### config.mk
export PLATFORM = asap7
export DESIGN_NAME = spi_dac_sequencer
export DESIGN_NICKNAME = d
export VERILOG_FILES = /design/src/rtl/spi_dac_sequencer.sv
export SDC_FILE = /design/constraint.sdc
export NUM_CORES = 1
export LEC_CHECK = 0
export ABC_AREA = 1
export BUFFER_PORTS_ARGS = -buffer_cell BUFx2_ASAP7_75t_R
export CORE_MARGIN = 1
export CORE_UTILIZATION = 24
export CORNER = BC
export DETAILED_ROUTE_END_ITERATION = 16
export PLACE_DENSITY_LB_ADDON = 0.1
export SETUP_SLACK_MARGIN = 10.0
export SYNTH_ARGS = -nofsm -noshare
export SYNTH_HDL_FRONTEND = slang
export SYNTH_SLANG_ARGS = --single-unit
### constraint.sdc
# times in ps, capacitances in fF
create_clock -name clk -period 190 [get_ports clk]
set_input_delay 38 -clock clk [delete_from_list [all_inputs] [get_ports clk]]
set_output_delay 38 -clock clk [all_outputs]
set_load 1 [all_outputs]
### src/rtl/spi_dac_sequencer.sv
// SPI write engine for multi-channel serial reference DACs: snapshots all channel
// levels, shifts one framed word per channel, then pulses a shared load strobe.
module spi_dac_sequencer #(
  parameter int NUM_CH   = 2,
  parameter int DATA_W   = 8,
  parameter int FRAME_W  = 16,
  parameter int DATA_LSB = 4,
  parameter int CLK_DIV  = 2,
  parameter int CS_GAP   = 2,
  parameter bit GAIN_X1  = 1'b0,
  localparam int CH_W    = (NUM_CH > 1) ? $clog2(NUM_CH) : 1
) (
  input  logic                     clk,
  input  logic                     reset,
  input  logic                     update,
  input  logic                     auto_en,
  input  logic [NUM_CH*DATA_W-1:0] levels,
  output logic                     sclk,
  output logic                     cs_n,
  output logic                     mosi,
  output logic                     ldac_n,
  output logic                     busy,
  output logic                     done,
  output logic [CH_W-1:0]          cur_ch
);

  localparam int DIV_W = (CLK_DIV > 1) ? $clog2(CLK_DIV) : 1;
  localparam int BIT_W = $clog2(FRAME_W + 1);
  localparam int GAP_W = (CS_GAP > 1) ? $clog2(CS_GAP) : 1;

  localparam logic [DIV_W-1:0] DIV_LAST = DIV_W'(CLK_DIV - 1);
  localparam logic [BIT_W-1:0] BIT_LAST = BIT_W'(FRAME_W);
  localparam logic [GAP_W-1:0] GAP_LAST = GAP_W'((CS_GAP > 1) ? CS_GAP - 2 : 0);
  localparam logic [CH_W-1:0]  LAST_CH  = CH_W'(NUM_CH - 1);

  if (NUM_CH < 1 || NUM_CH > 8) begin : g_bad_num_ch
    $error("spi_dac_sequencer: NUM_CH must be 1..8");
  end
  if (CLK_DIV < 1 || CS_GAP < 1) begin : g_bad_timing
    $error("spi_dac_sequencer: CLK_DIV and CS_GAP must be at least 1");
  end
  if (CH_W + 3 + DATA_LSB + DATA_W > FRAME_W) begin : g_bad_frame
    $error("spi_dac_sequencer: channel, header and data fields do not fit in FRAME_W");
  end

  typedef enum logic [2:0] {
    IDLE,
    LOAD,
    SHIFT,
    GAP,
    LATCH
  } state_t;

  state_t                     state_q, state_d;
  logic [NUM_CH*DATA_W-1:0]   snap_q, snap_d;
  logic [FRAME_W-2:0]         shreg_q, shreg_d;
  logic [DIV_W-1:0]           div_q, div_d;
  logic [BIT_W-1:0]           bit_q, bit_d;
  logic [GAP_W-1:0]           gap_q, gap_d;
  logic [CH_W-1:0]            ch_q, ch_d;
  logic                       sclk_q, sclk_d;
  logic                       cs_n_q, cs_n_d;
  logic                       mosi_q, mosi_d;
  logic                       ldac_n_q, ldac_n_d;
  logic                       busy_q, busy_d;
  logic                       done_q, done_d;
  logic                       frame_end;
  logic [FRAME_W-1:0]         frame;

  // Frame word for the channel currently selected, built from the snapshot.
  always_comb begin
    frame = '0;
    frame[FRAME_W-1 -: CH_W]     = ch_q;
    frame[FRAME_W-CH_W-2]        = GAIN_X1;
    frame[FRAME_W-CH_W-3]        = 1'b1;
    frame[DATA_LSB +: DATA_W]    = snap_q[ch_q*DATA_W +: DATA_W];
  end

  // NOTE: every signal driven here gets a default first, so no path can infer a latch.
  always_comb begin
    state_d   = state_q;
    snap_d    = snap_q;
    shreg_d   = shreg_q;
    div_d     = div_q;
    bit_d     = bit_q;
    gap_d     = gap_q;
    ch_d      = ch_q;
    sclk_d    = sclk_q;
    cs_n_d    = cs_n_q;
    mosi_d    = mosi_q;
    ldac_n_d  = ldac_n_q;
    busy_d    = busy_q;
    done_d    = 1'b0;
    frame_end = 1'b0;

    unique case (state_q)
      IDLE: begin
        if (update || auto_en) begin
          snap_d  = levels;
          ch_d    = '0;
          busy_d  = 1'b1;
          state_d = LOAD;
        end
      end

      LOAD: begin
        shreg_d = frame[FRAME_W-2:0];
        mosi_d  = frame[FRAME_W-1];
        cs_n_d  = 1'b0;
        sclk_d  = 1'b0;
        div_d   = '0;
        bit_d   = '0;
        state_d = SHIFT;
      end

      SHIFT: begin
        if (div_q == DIV_LAST) begin
          div_d = '0;
          if (!sclk_q) begin
            sclk_d = 1'b1;
            bit_d  = bit_q + BIT_W'(1);
          end else begin
            sclk_d = 1'b0;
            if (bit_q == BIT_LAST) begin
              cs_n_d = 1'b1;
              mosi_d = 1'b0;
              gap_d  = '0;
              // A single-cycle gap is covered by the LOAD cycle alone.
              if (CS_GAP > 1) state_d = GAP;
              else            frame_end = 1'b1;
            end else begin
              mosi_d  = shreg_q[FRAME_W-2];
              shreg_d = {shreg_q[FRAME_W-3:0], 1'b0};
            end
          end
        end else begin
          div_d = div_q + DIV_W'(1);
        end
      end

      GAP: begin
        if (gap_q == GAP_LAST) frame_end = 1'b1;
        else                   gap_d = gap_q + GAP_W'(1);
      end

      LATCH: begin
        if (ldac_n_q) begin
          ldac_n_d = 1'b0;
          div_d    = '0;
        end else if (div_q == DIV_LAST) begin
          ldac_n_d = 1'b1;
          done_d   = 1'b1;
          busy_d   = 1'b0;
          ch_d     = '0;
          state_d  = IDLE;
        end else begin
          div_d = div_q + DIV_W'(1);
        end
      end

      default: state_d = IDLE;
    endcase

    if (frame_end) begin
      if (ch_q != LAST_CH) begin
        ch_d    = ch_q + CH_W'(1);
        state_d = LOAD;
      end else begin
        state_d = LATCH;
      end
    end
  end

  always_ff @(posedge clk or posedge reset) begin
    if (reset) begin
      state_q  <= IDLE;
      snap_q   <= '0;
      shreg_q  <= '0;
      div_q    <= '0;
      bit_q    <= '0;
      gap_q    <= '0;
      ch_q     <= '0;
      sclk_q   <= 1'b0;
      cs_n_q   <= 1'b1;
      mosi_q   <= 1'b0;
      ldac_n_q <= 1'b1;
      busy_q   <= 1'b0;
      done_q   <= 1'b0;
    end else begin
      state_q  <= state_d;
      snap_q   <= snap_d;
      shreg_q  <= shreg_d;
      div_q    <= div_d;
      bit_q    <= bit_d;
      gap_q    <= gap_d;
      ch_q     <= ch_d;
      sclk_q   <= sclk_d;
      cs_n_q   <= cs_n_d;
      mosi_q   <= mosi_d;
      ldac_n_q <= ldac_n_d;
      busy_q   <= busy_d;
      done_q   <= done_d;
    end
  end

  assign sclk   = sclk_q;
  assign cs_n   = cs_n_q;
  assign mosi   = mosi_q;
  assign ldac_n = ldac_n_q;
  assign busy   = busy_q;
  assign done   = done_q;
  assign cur_ch = ch_q;

endmodule
== Yosys cells after proc, flatten, opt, wreduce, memory -nomap -nowiden ==
Index checks and enable logic that the tools add are counted.
Word-level totals
  flip-flop bits (word level): 48
  input port bits: 20
  output and inout port bits: 7
  word-level logic and storage cells: 104
Operators by class
  $add $sub $neg: 4
  eq/ne operators: 20
  shift operators: 1
  muxes and demuxes: 51
  reductions and logical operators: 15
Operators with widths (number)
  15-bit two-way mux: 3
  15-bit one-hot mux with 2 select lines: 1
  1-bit two-way mux: 28
  3-bit two-way mux: 8
  2-bit inequality test, second input constant: 9
  3-bit inequality test, second input constant: 6
  4-bit AND reduction: 4
  16-bit by 5-bit indexed part select with 8-bit output: 1
  3-bit one-hot mux with 5 select lines: 1
  1-bit one-hot mux with 2 select lines: 6
  5-bit two-way mux: 2
  5-bit one-hot mux with 2 select lines: 1
  7-bit AND reduction: 1
  3-bit by 2-bit == test with 1-bit output, second input constant: 2
  3-bit AND reduction: 2
  2-bit nonzero test: 3
  5-bit by 1-bit adder with 5-bit output, second input constant: 1
  5-bit == test, second input constant: 1
  2-bit AND reduction: 2
  1-bit adder, second input constant: 3
  3-bit by 1-bit == test with 1-bit output, second input constant: 1
  3-bit == test, second input constant: 1
  3-bit zero test: 1
  1-bit one-hot mux with 3 select lines: 1
  other kinds (2): 2

== Logic depth before layout (Yosys ltp) ==
Gate-level depths: netlist of run 1.
  depth after elaboration: 6
  mapped depth: 9
  gate-level depth less buffers: 7

== Least setup slack after synthesis of run 1 ==
No wires, ideal clock.
  path kind: register to register
  start point: register state_q[2]
  end point: register shreg_q[10]
  library setup time: 14.9 ps
  arrival time: 172.0 ps
  data required time: 175.1 ps
  setup slack: 3.1 ps
  stages on the path, launching flop included: 9
  buffers on the path: 2
  clock period less this slack: 186.9 ps
  path through: DFFASRHQNx1 > BUFx6f > NAND2x2 > NOR2x2 > OAI21x1 > NAND2x2 > BUFx4f > OAI21x1 > NAND2x2
Between the ends
  longest elaborated chain between the ends: 3
  elaborated cells on any way between the ends: 8
  classes of those cells: eq/ne: 5; mux: 1; reduce/logical: 2
Ends and longest elaborated chain
  start, declared: line 54  | state_t state_q, state_d;
  start signal, assigned: line 190  | state_q <= state_d;
  3-bit by 2-bit == test with 1-bit output or 3-bit by 1-bit == test with 1-bit output (tied branches): line 96  | unique case (state_q)
  2-bit inequality test (no source line) or 2-bit nonzero test (tied branches)
  4-bit AND reduction (no source line)
  end signal, assigned: line 192  | shreg_q <= shreg_d;
  end, declared: line 56  | logic [FRAME_W-2:0] shreg_q, shreg_d;
Parallel ways exist; a longest one is shown, timed or not.
A chain may end at the register's enable or synchronous reset.

== Worst setup path in the final report of run 1 ==
  start point: register state_q[0]
  end point: register snap_q[13]
Between the ends
  longest elaborated chain between the ends: 2
Ends and longest elaborated chain
  3-bit zero test: line 96
  2-bit AND reduction (no source line)
  end signal, assigned: line 191  | snap_q <= snap_d;
  end, declared: line 55  | logic [NUM_CH*DATA_W-1:0] snap_q, snap_d;
No other way between the ends.

==> results of run 1 <==
==> through the flow <==
step	TNS [ps]	cells	power, mW
after floorplan	0	301	1.74
after global placement	-2.52	419	1.87
after detailed placement	0	419	1.87
after CTS	0	437	2.22
after global routing	0	441	2.35
final	0	441	2.25
==> cell type report <==
type                       count  area [um^2]  share of cell area
timing repair buffer          54         4.81               0.103
sequential                    43         16.3               0.349
multi-input combinational    168         18.6               0.397
clock buffer                   8        0.933              0.0200
tap                           92         2.68              0.0574
inverter                      33         1.56              0.0334
tie                           43         1.88              0.0402
==> how the worst max path moves through the flow <==
stage / from / to / slack, ps / cells after the start
floorplan: state_q[2] / shreg_q[13] / 6 / 8
global placement: state_q[0] / shreg_q[12] / -1 / 6
detailed placement: state_q[0] / shreg_q[13] / 1 / 6
CTS: state_q[0] / shreg_q[7] / 11 / 6
global route: state_q[0] / shreg_q[6] / 5 / 6
finish: state_q[0] / snap_q[13] / 12 / 7
==> metal layers <==
layer / track usage / share of wire
M5: 0.0159 / 0.035
M7: 0 / 0
M4: 0.0125 / 0.040
M6: 0 / 0
M3: 0.0840 / 0.47
M2: 0.102 / 0.45
==> registers in the layout (all words and copies together) (netlist names) <==
register and count:
ldac_n 1, snap_q 16, cur_ch 1, done 1
sclk 1, busy 1, state_q 3, shreg_q 11
div_q 1, cs_n 1, bit_q 5, mosi 1
==> cell families (layout without fill, tap and decap cells) <==
logic type,Yosys count,in the layout,share of synthesized area
AND/OR/NAND/NOR,104,104,0.294
XOR/XNOR,3,3,0.0128
other,1,43,0.00116
buffers and inverters,47,95,0.0811
AO/OA/AOI/OAI,61,61,0.178
flip-flops,43,43,0.434
==> where the power goes <==
part	switching [mW]	leakage (nW)	internal [mW]	total, mW
sequential	0.113	4.78	0.514	0.627
combinational	0.827	17.2	0.563	1.39
clock	0.116	0.728	0.117	0.233
total	1.06	22.7	1.19	2.25
==> layout by cell type (no fill, tap or decap) <==
cell | Yosys | final
NOR2x1 | 49 | 48
DFFASRHQNx1 | 43 | 43
TIEHIx1 | 1 | 43
OAI21x1 | 35 | 35
INVx1 | 31 | 28
BUFx2 | 6 | 27
NAND2x1 | 23 | 22
BUFx3 | 2 | 20
AO21x1 | 17 | 17
NAND2x2 | 11 | 12
NAND3x1 | 12 | 10
BUFx6f | 3 | 8
AOI21x1 | 5 | 5
BUFx4 | 0 | 5
NOR2x2 | 2 | 3
NAND3x2 | 1 | 3
INVx2 | 1 | 3
XOR2x2 | 3 | 3
AND2x2 | 2 | 2
OA21x2 | 2 | 2
BUFx8 | 0 | 2
INVx4 | 1 | 1
AND3x1 | 1 | 1
INVx3 | 0 | 1
AOI211x1 | 1 | 1
OR5x1 | 1 | 1
OR3x1 | 1 | 1
NOR3x1 | 1 | 1
OAI22x1 | 1 | 1
==> synthesized netlist by cell type (3+ instances only) <==
library cell / instances
AO21x1: 17
AOI21x1: 5
BUFx2: 6
BUFx6f: 3
DFFASRHQNx1: 43
INVx1: 31
NAND2x1: 23
NAND2x2: 11
NAND3x1: 12
NOR2x1: 49
OAI21x1: 35
XOR2x2: 3
==> repair_timing <==
action,4_1_cts,5_1_grt
gates resized for setup,6,6
setup buffers,9,4
hold endpoints to repair,0,0
pin swaps,1,8
cloned,1,0
endpoints found under the setup margin,30,28
==> flow_summary.json, run 1 <==
{
  "holdWs_ps": 5.17,
  "critPathMaxFanout": 13,
  "synth.area.top_cells": "DFFASRHQNx1 (43%), NOR2x1 (11%), OAI21x1 (11%), NAND2x1 (5.4%), NAND3x1 (5.1%)",
  "fp.dieW_um": 14.5,
  "synth_cell_types": 28,
  "cts.sinks": 43,
  "worst_clock_skew_ps": 2.38,
  "dp_hpwl_um": 491,
  "r2r_end": "snap_q[13]",
  "syn2layout_area_growth_pct": 24.4,
  "vias_per_cell": 5.19,
  "hold_viol": 0,
  "crit_path_frequent_cell": "NOR2x1",
  "rows": 46,
  "critPathRequiredTime_ps": 220,
  "drt-total-wl_um": 708,
  "synth_seq_area_share": 0.434,
  "drc": 0,
  "route.layer.m2.wl_um": 318,
  "htree_levels": 2,
  "post-place-ws_ps": 1.02,
  "min_delay_worst_endpoint": "snap_q[4]",
  "gp_congestion": 0.507,
  "synthFlopType": "DFFASRHQNx1",
  "worst_slew_pin_slew_ps": 63.2,
  "run_status": "completed",
  "critical-path-max-stage-delay_ps": 56,
  "numPortBuffers": 26,
  "slew_violations": 0,
  "r2r_start": "state_q[0]",
  "wl_per_cell_um": 1.61,
  "grt_setup_unrepaired": "yes",
  "dr_wl_m3_um": 336,
  "cts_hold_buf": 0,
  "clockBufferDepth": 2,
  "layout.nets": 368,
  "grt-ovfl-total": 0,
  "async_flop_share": 1.00,
  "cts_tree": "built",
  "antenna_left": 0,
  "syn_inst": 259,
  "min_period_ps": 178,
  "grt_pass1_wl_um": 1150,
  "grt_pass1_vias": 2261,
  "netlist.top_cell.by_area": "DFFASRHQNx1",
  "cp.arrival_ps": 208,
  "syn_area_um2": 37.6,
  "crit_family": "flip-flops",
  "syn_area_per_cell_um2": 0.145,
  "yosys.area.top_type_share": 0.434,
  "synth-seq-cells": 43,
  "r2r_cells": 7,
  "cap_violations": 0,
  "clk_latency_ps": 43,
  "dpl_cell_area_um2": 44.0,
  "core_um2": 155,
  "crit_path_end_kind": "flop",
  "drtIter0Drc": 40,
  "crit_slowest_cell": "DFFASRHQNx1",
  "final_util": 0.302,
  "num-fill-cells": 778,
  "regToRegSetupSlack_ps": 12,
  "layout-drive-gt1-share": 0.264,
  "hp-start": "levels[4]",
  "track_usage": 0.0438,
  "n_antenna_cell": 0,
  "holdPathStages": 2,
  "ir_worst_vdd_uv": 8290,
  "io_pins": 27,
  "cp_num_buf_inv": 2,
  "hold_path_class": "in2reg",
  "yosys_warnings": 1,
  "start_util": 0.243,
  "drt_first_pass_iters": 3,
  "worst_slack_ps": 11.9,
  "grt_max_degree": 44,
  "clock-root-buffer": "BUFx4",
  "final_area_um2": 46.7,
  "post-route-period-util": 0.937,
  "wl_m4_um": 28,
  "power_density_nw_per_um2": 48100,
  "leakage_nw": 22.7,
  "dieArea_um2": 211,
  "worstPathCellList": "NAND2x2 > NOR2x1 > OAI21x1 > INVx2 > BUFx6f > NOR2x1 > AO21x1",
  "cp-start-kind": "flop",
  "slew_headroom": 0.802,
  "cts_made_buffers": 5,
  "die_y_um": 14.5,
  "max_freq_mhz": 5620,
  "final-setup-viol-count": 0,
  "crit_type": "reg2reg",
  "num_vias": 2289,
  "clkTransAtPathRegs_ps": 20
}
Note: power is estimated with default switching activity, not from simulation.
==> run 2, diff against run 1 <==
- RECOVER_POWER: not set -> 100
==> flow_summary.json, run 2 (synthesized netlist as in run 1, its figures left out) <==
{
  "grt_pass1_wl_um": 1150,
  "final_common_cell": "NOR2x1",
  "final_util": 0.300,
  "grtUsagem2": 0.102,
  "cp_num_buf_inv": 2,
  "wl_per_cell_um": 1.61,
  "tns_ps": 0,
  "clk_latency_ps": 43,
  "worst_slew_pin_slew_ps": 152,
  "cap_violations": 0,
  "rows": 46,
  "drt_first_pass_iters": 3,
  "crit_slowest_cell": "DFFASRHQNx1",
  "track_usage": 0.0438,
  "drc": 0,
  "clkTransAtPathRegs_ps": 20,
  "cp-start-kind": "flop",
  "grt_pass1_vias": 2261,
  "grt_use_m4": 0.0125,
  "syn2layout_area_growth_pct": 23.7,
  "critPathRequiredTime_ps": 221,
  "n_antenna_cell": 0,
  "max_freq_mhz": 5490,
  "drt-total-wl_um": 708,
  "gp_congestion": 0.507,
  "slew_violations": 0,
  "cp.arrival_ps": 213,
  "critPathMaxFanout": 8,
  "top_regs": "snap_q (16), shreg_q (11), bit_q (5)",
  "drtIter0Drc": 39,
  "die_y_um": 14.5,
  "final-setup-viol-count": 0,
  "critical-path-max-stage-delay_ps": 55,
  "largest_reg_flops": 16,
  "layout.nets": 368,
  "use_m3": 0.0840,
  "worst_clock_skew_ps": 2.34,
  "power_density_nw_per_um2": 47900,
  "vias_per_cell": 5.16,
  "start_util": 0.243,
  "clock-root-buffer": "BUFx4",
  "crit_path_frequent_cell": "OAI21x1",
  "holdWs_ps": 5.22,
  "crit_path_end_kind": "flop",
  "numPortBuffers": 26,
  "slew_headroom": 0.526,
  "grt_setup_unrepaired": "yes",
  "mostFrequentLayoutCells": "NOR2x1 (49), DFFASRHQNx1 (43), TIEHIx1 (43), OAI21x1 (35), BUFx2 (31)",
  "grt-ovfl-total": 0,
  "post-route-period-util": 0.958,
  "grt_max_degree": 44,
  "fp.dieW_um": 14.5,
  "antenna_left": 0,
  "p_total_mw": 2.23,
  "min_period_ps": 182,
  "leakage_nw": 22.3,
  "dieArea_um2": 211,
  "ir_worst_vdd_uv": 8200,
  "top_register": "snap_q",
  "cts_made_buffers": 5,
  "dp_hpwl_um": 491,
  "hold_path_class": "in2reg",
  "dpl_cell_area_um2": 44.0,
  "num_vias": 2276,
  "clockBufferDepth": 2,
  "layout-drive-gt1-share": 0.258,
  "htree_levels": 2,
  "crit_family": "flip-flops",
  "cts_tree": "built",
  "crit_type": "reg2reg",
  "io_pins": 27,
  "grt_busiest_layer": "M2",
  "hold_viol": 0,
  "cts.sinks": 43,
  "worstPathCellList": "BUFx2 > OAI21x1 > NOR2x2 > NAND2x1 > BUFx6f > OAI21x1 > NAND2x2",
  "core_um2": 155,
  "run_status": "completed",
  "final_area_um2": 46.5
}
## run 2: cell count changes in the layout (fill, tap and decap cells not counted)
cell,change
NAND2x2,-1
BUFx6f,-1
INVx2,+1
BUFx2,+4
BUFx3,-3
NAND2x1,+1
NOR2x2,-1
INVx3,-1
NOR2x1,+1
## run 2: cell type report
cell class	instances	area, um^2
Fill cell	784	108
Multi-Input combinational cell	168	18.5
Sequential cell	43	16.3
Timing Repair Buffer	54	4.69
Tap cell	92	2.68
Tie cell	43	1.88
Inverter	33	1.55
Clock buffer	8	0.933
## run 2: layer usage
metal,routed length [um],up-vias
M6,0,0
M2,317,1263
M1,-,942
M7,0,-
M3,335,54
M5,25,0
M4,29,17
## run 2: worst reg2reg max path, stage delays in order, from the launching register on
cell         delay, ps
DFFASRHQNx1         55
BUFx2               23
OAI21x1             13
NOR2x2              17
NAND2x1             20
BUFx6f              20
OAI21x1             14
NAND2x2              8
## run 2: through the flow
step                      instances  setup WS, ps
after floorplan                 301          6.00
final                           441          7.98
after global placement          419         -1.35
after global routing            441          2.73
after CTS                       437          10.5
after detailed placement        419          1.02
## run 2: path summary, 6_finish.rpt
kind / start / to / slack, ps / cells after the start
worst max-delay path: state_q[0] / shreg_q[7] / 8 / 7
worst min-delay path: levels[4] / snap_q[4] / 5 / 2
worst max register to register: state_q[0] / shreg_q[7] / 8 / 7
worst min register to register: busy / busy / 39 / 1
max in group asynchronous: reset / cs_n / 100 / 3
min in group asynchronous: reset / div_q / 39 / 3
## run 2: where the power goes
group / switching [mW] / internal (mW)
clock network: 0.116 / 0.117
registers: 0.112 / 0.514
logic: 0.815 / 0.552
total: 1.04 / 1.18
## run 2: timing repair
| action | 4_1_cts | 5_1_grt |
|---|---|---|
| resized for setup | 6 | 6 |
| endpoints found under the setup margin | 30 | 28 |
| gates cloned | 1 | 0 |
| hold buffers | 0 | 0 |
| setup buffers | 9 | 4 |
| pin swaps | 1 | 8 |
==> run 3, diff against run 2 <==
- HOLD_SLACK_MARGIN: not set -> 2.0
- PLACE_DENSITY_LB_ADDON: 0.1 -> 0.3
==> flow_summary.json, run 3 (synthesized netlist as in run 1, its figures left out) <==
{
  "final-setup-viol-count": 0,
  "clockBufferDepth": 2,
  "power_density_nw_per_um2": 47100,
  "die_y_um": 14.5,
  "cts_tree": "built",
  "tns_ps": 0,
  "grt_max_degree": 18,
  "wl_per_cell_um": 1.45,
  "pwr-share-clk": 0.080,
  "cts_hold_buf": 0,
  "cap_violations": 0,
  "syn2layout_area_growth_pct": 24.2,
  "vias_per_cell": 5.29,
  "swShare": 0.476,
  "register_area_um2": 16.3,
  "track_usage": 0.0403,
  "drt-total-wl_um": 643,
  "run_status": "completed",
  "io_pins": 27,
  "grt-ovfl-total": 0,
  "post-route-period-util": 0.967,
  "p_switching_mw": 1.05,
  "numPortBuffers": 26,
  "final_common_cell": "NOR2x1",
  "critPathMaxFanout": 7,
  "hold_viol": 0,
  "fin_cells": 443,
  "dieArea_um2": 211,
  "cp.arrival_ps": 213,
  "crit_type": "reg2reg",
  "dp_hpwl_um": 481,
  "slew_headroom": 0.774,
  "p_int_mw": 1.15,
  "max_freq_mhz": 5440,
  "min_period_ps": 184,
  "hold_path_class": "in2reg",
  "drt_first_pass_iters": 4,
  "cts.sinks": 43,
  "cp-start-kind": "flop",
  "mostFrequentLayoutCells": "NOR2x1 (47), DFFASRHQNx1 (43), TIEHIx1 (43), OAI21x1 (35), BUFx2 (34)",
  "fp.dieW_um": 14.5,
  "multi_input_area_um2": 18.7,
  "clkTransAtPathRegs_ps": 19,
  "drtIter0Drc": 30,
  "start_util": 0.243,
  "critPathRequiredTime_ps": 219,
  "r2r_start": "state_q[2]",
  "grt_pass1_wl_um": 1090,
  "r2r_end": "shreg_q[9]",
  "dpl.cell_count": 423,
  "critical_path.startpoint": "state_q[2]",
  "final_area_um2": 46.7,
  "n_antenna_cell": 0,
  "r2r_cells": 8,
  "grt_pass1_vias": 2232,
  "worst_clock_skew_ps": 2.99,
  "clk_latency_ps": 43,
  "rows": 46,
  "holdWs_ps": 5.51,
  "leakage_nw": 22.4,
  "antenna_left": 0,
  "slew_violations": 0,
  "final_util": 0.301,
  "crit_path_end_kind": "flop",
  "regToRegSetupSlack_ps": 6,
  "layout.nets": 372,
  "seqPwrFrac": 0.281,
  "largest_reg_flops": 16,
  "top_register": "snap_q",
  "gp_congestion": 0.524,
  "endpoint": "shreg_q[9]",
  "top_regs": "snap_q (16), shreg_q (11), bit_q (5)",
  "combPwrFrac": 0.639,
  "grt_setup_unrepaired": "yes",
  "layout-drive-gt1-share": 0.268,
  "worst_slew_pin_slew_ps": 72.4,
  "htree_levels": 2,
  "dpl_cell_area_um2": 44.3,
  "drc": 0,
  "num-fill-cells": 722,
  "clock-root-buffer": "BUFx4",
  "cts_made_buffers": 5,
  "core_um2": 155,
  "num_vias": 2342,
  "ir_worst_vdd_uv": 6540
}
-- run 3: metal layers --
layer | track usage | vias up | wire, um
M5 | 0.0130 | 0 | 17
M4 | 0.0132 | 17 | 29
M6 | 0 | 0 | 0
M1 | - | 947 | -
M2 | 0.0942 | 1314 | 287
M7 | 0 | - | 0
M3 | 0.0766 | 64 | 309
-- run 3: metrics by stage --
| step | worst slack [ps] | total power, mW |
|---|---|---|
| 2_1_floorplan | 6.00 | 1.74 |
| 3_3_place_gp | 4.40 | 1.88 |
| 3_5_place_dp | 3.29 | 1.88 |
| 4_1_cts | 9.19 | 2.16 |
| 5_1_grt | 2.51 | 2.30 |
| 6_report | 6.24 | 2.20 |
-- run 3: layout make-up --
cell class / instances / area share
clock buffers: 6 / 0.0125
inverters: 33 / 0.0331
multi-input cells: 168 / 0.401
flip-flops and latches: 43 / 0.349
well taps: 92 / 0.0574
tie cells: 43 / 0.0403
repair buffers: 58 / 0.107
-- run 3: what timing repair did --
| action | CTS | global route |
|---|---|---|
| setup buffers | 7 | 5 |
| pin swaps | 3 | 8 |
| endpoints found under the setup margin | 21 | 30 |
| resized for setup | 8 | 5 |
| gates cloned | 0 | 2 |
-- run 3: how the worst min path moves through the flow --
stage / startpoint / to / depth (start not counted) / slack [ps]
floorplan: shreg_q[4] / shreg_q[4] / 1 / 37
global placement: shreg_q[4] / shreg_q[4] / 1 / 38
detailed placement: busy / busy / 1 / 38
CTS: levels[9] / snap_q[9] / 2 / 6
global route: levels[9] / snap_q[9] / 2 / 4
finish: levels[8] / snap_q[8] / 2 / 6
-- run 3: worst max-delay path: stages, from the launching register on --
cell,delay [ps]
DFFASRHQNx1,50
BUFx2,24
OAI21x1,14
NOR2x2,17
INVx2,9
NOR2x2,10
BUFx6f,20
NAND3x1,12
NAND2x2,10
-- run 3: power by group through the flow --
stage          Combinational [mW]  Sequential, mW  Clock (mW)
3_5_place_dp                 1.26           0.628           0
6_report                     1.41           0.619       0.176
3_3_place_gp                 1.25           0.627           0
5_1_grt                      1.48           0.628       0.192
4_1_cts                      1.36           0.620       0.183
2_1_floorplan                1.12           0.612           0
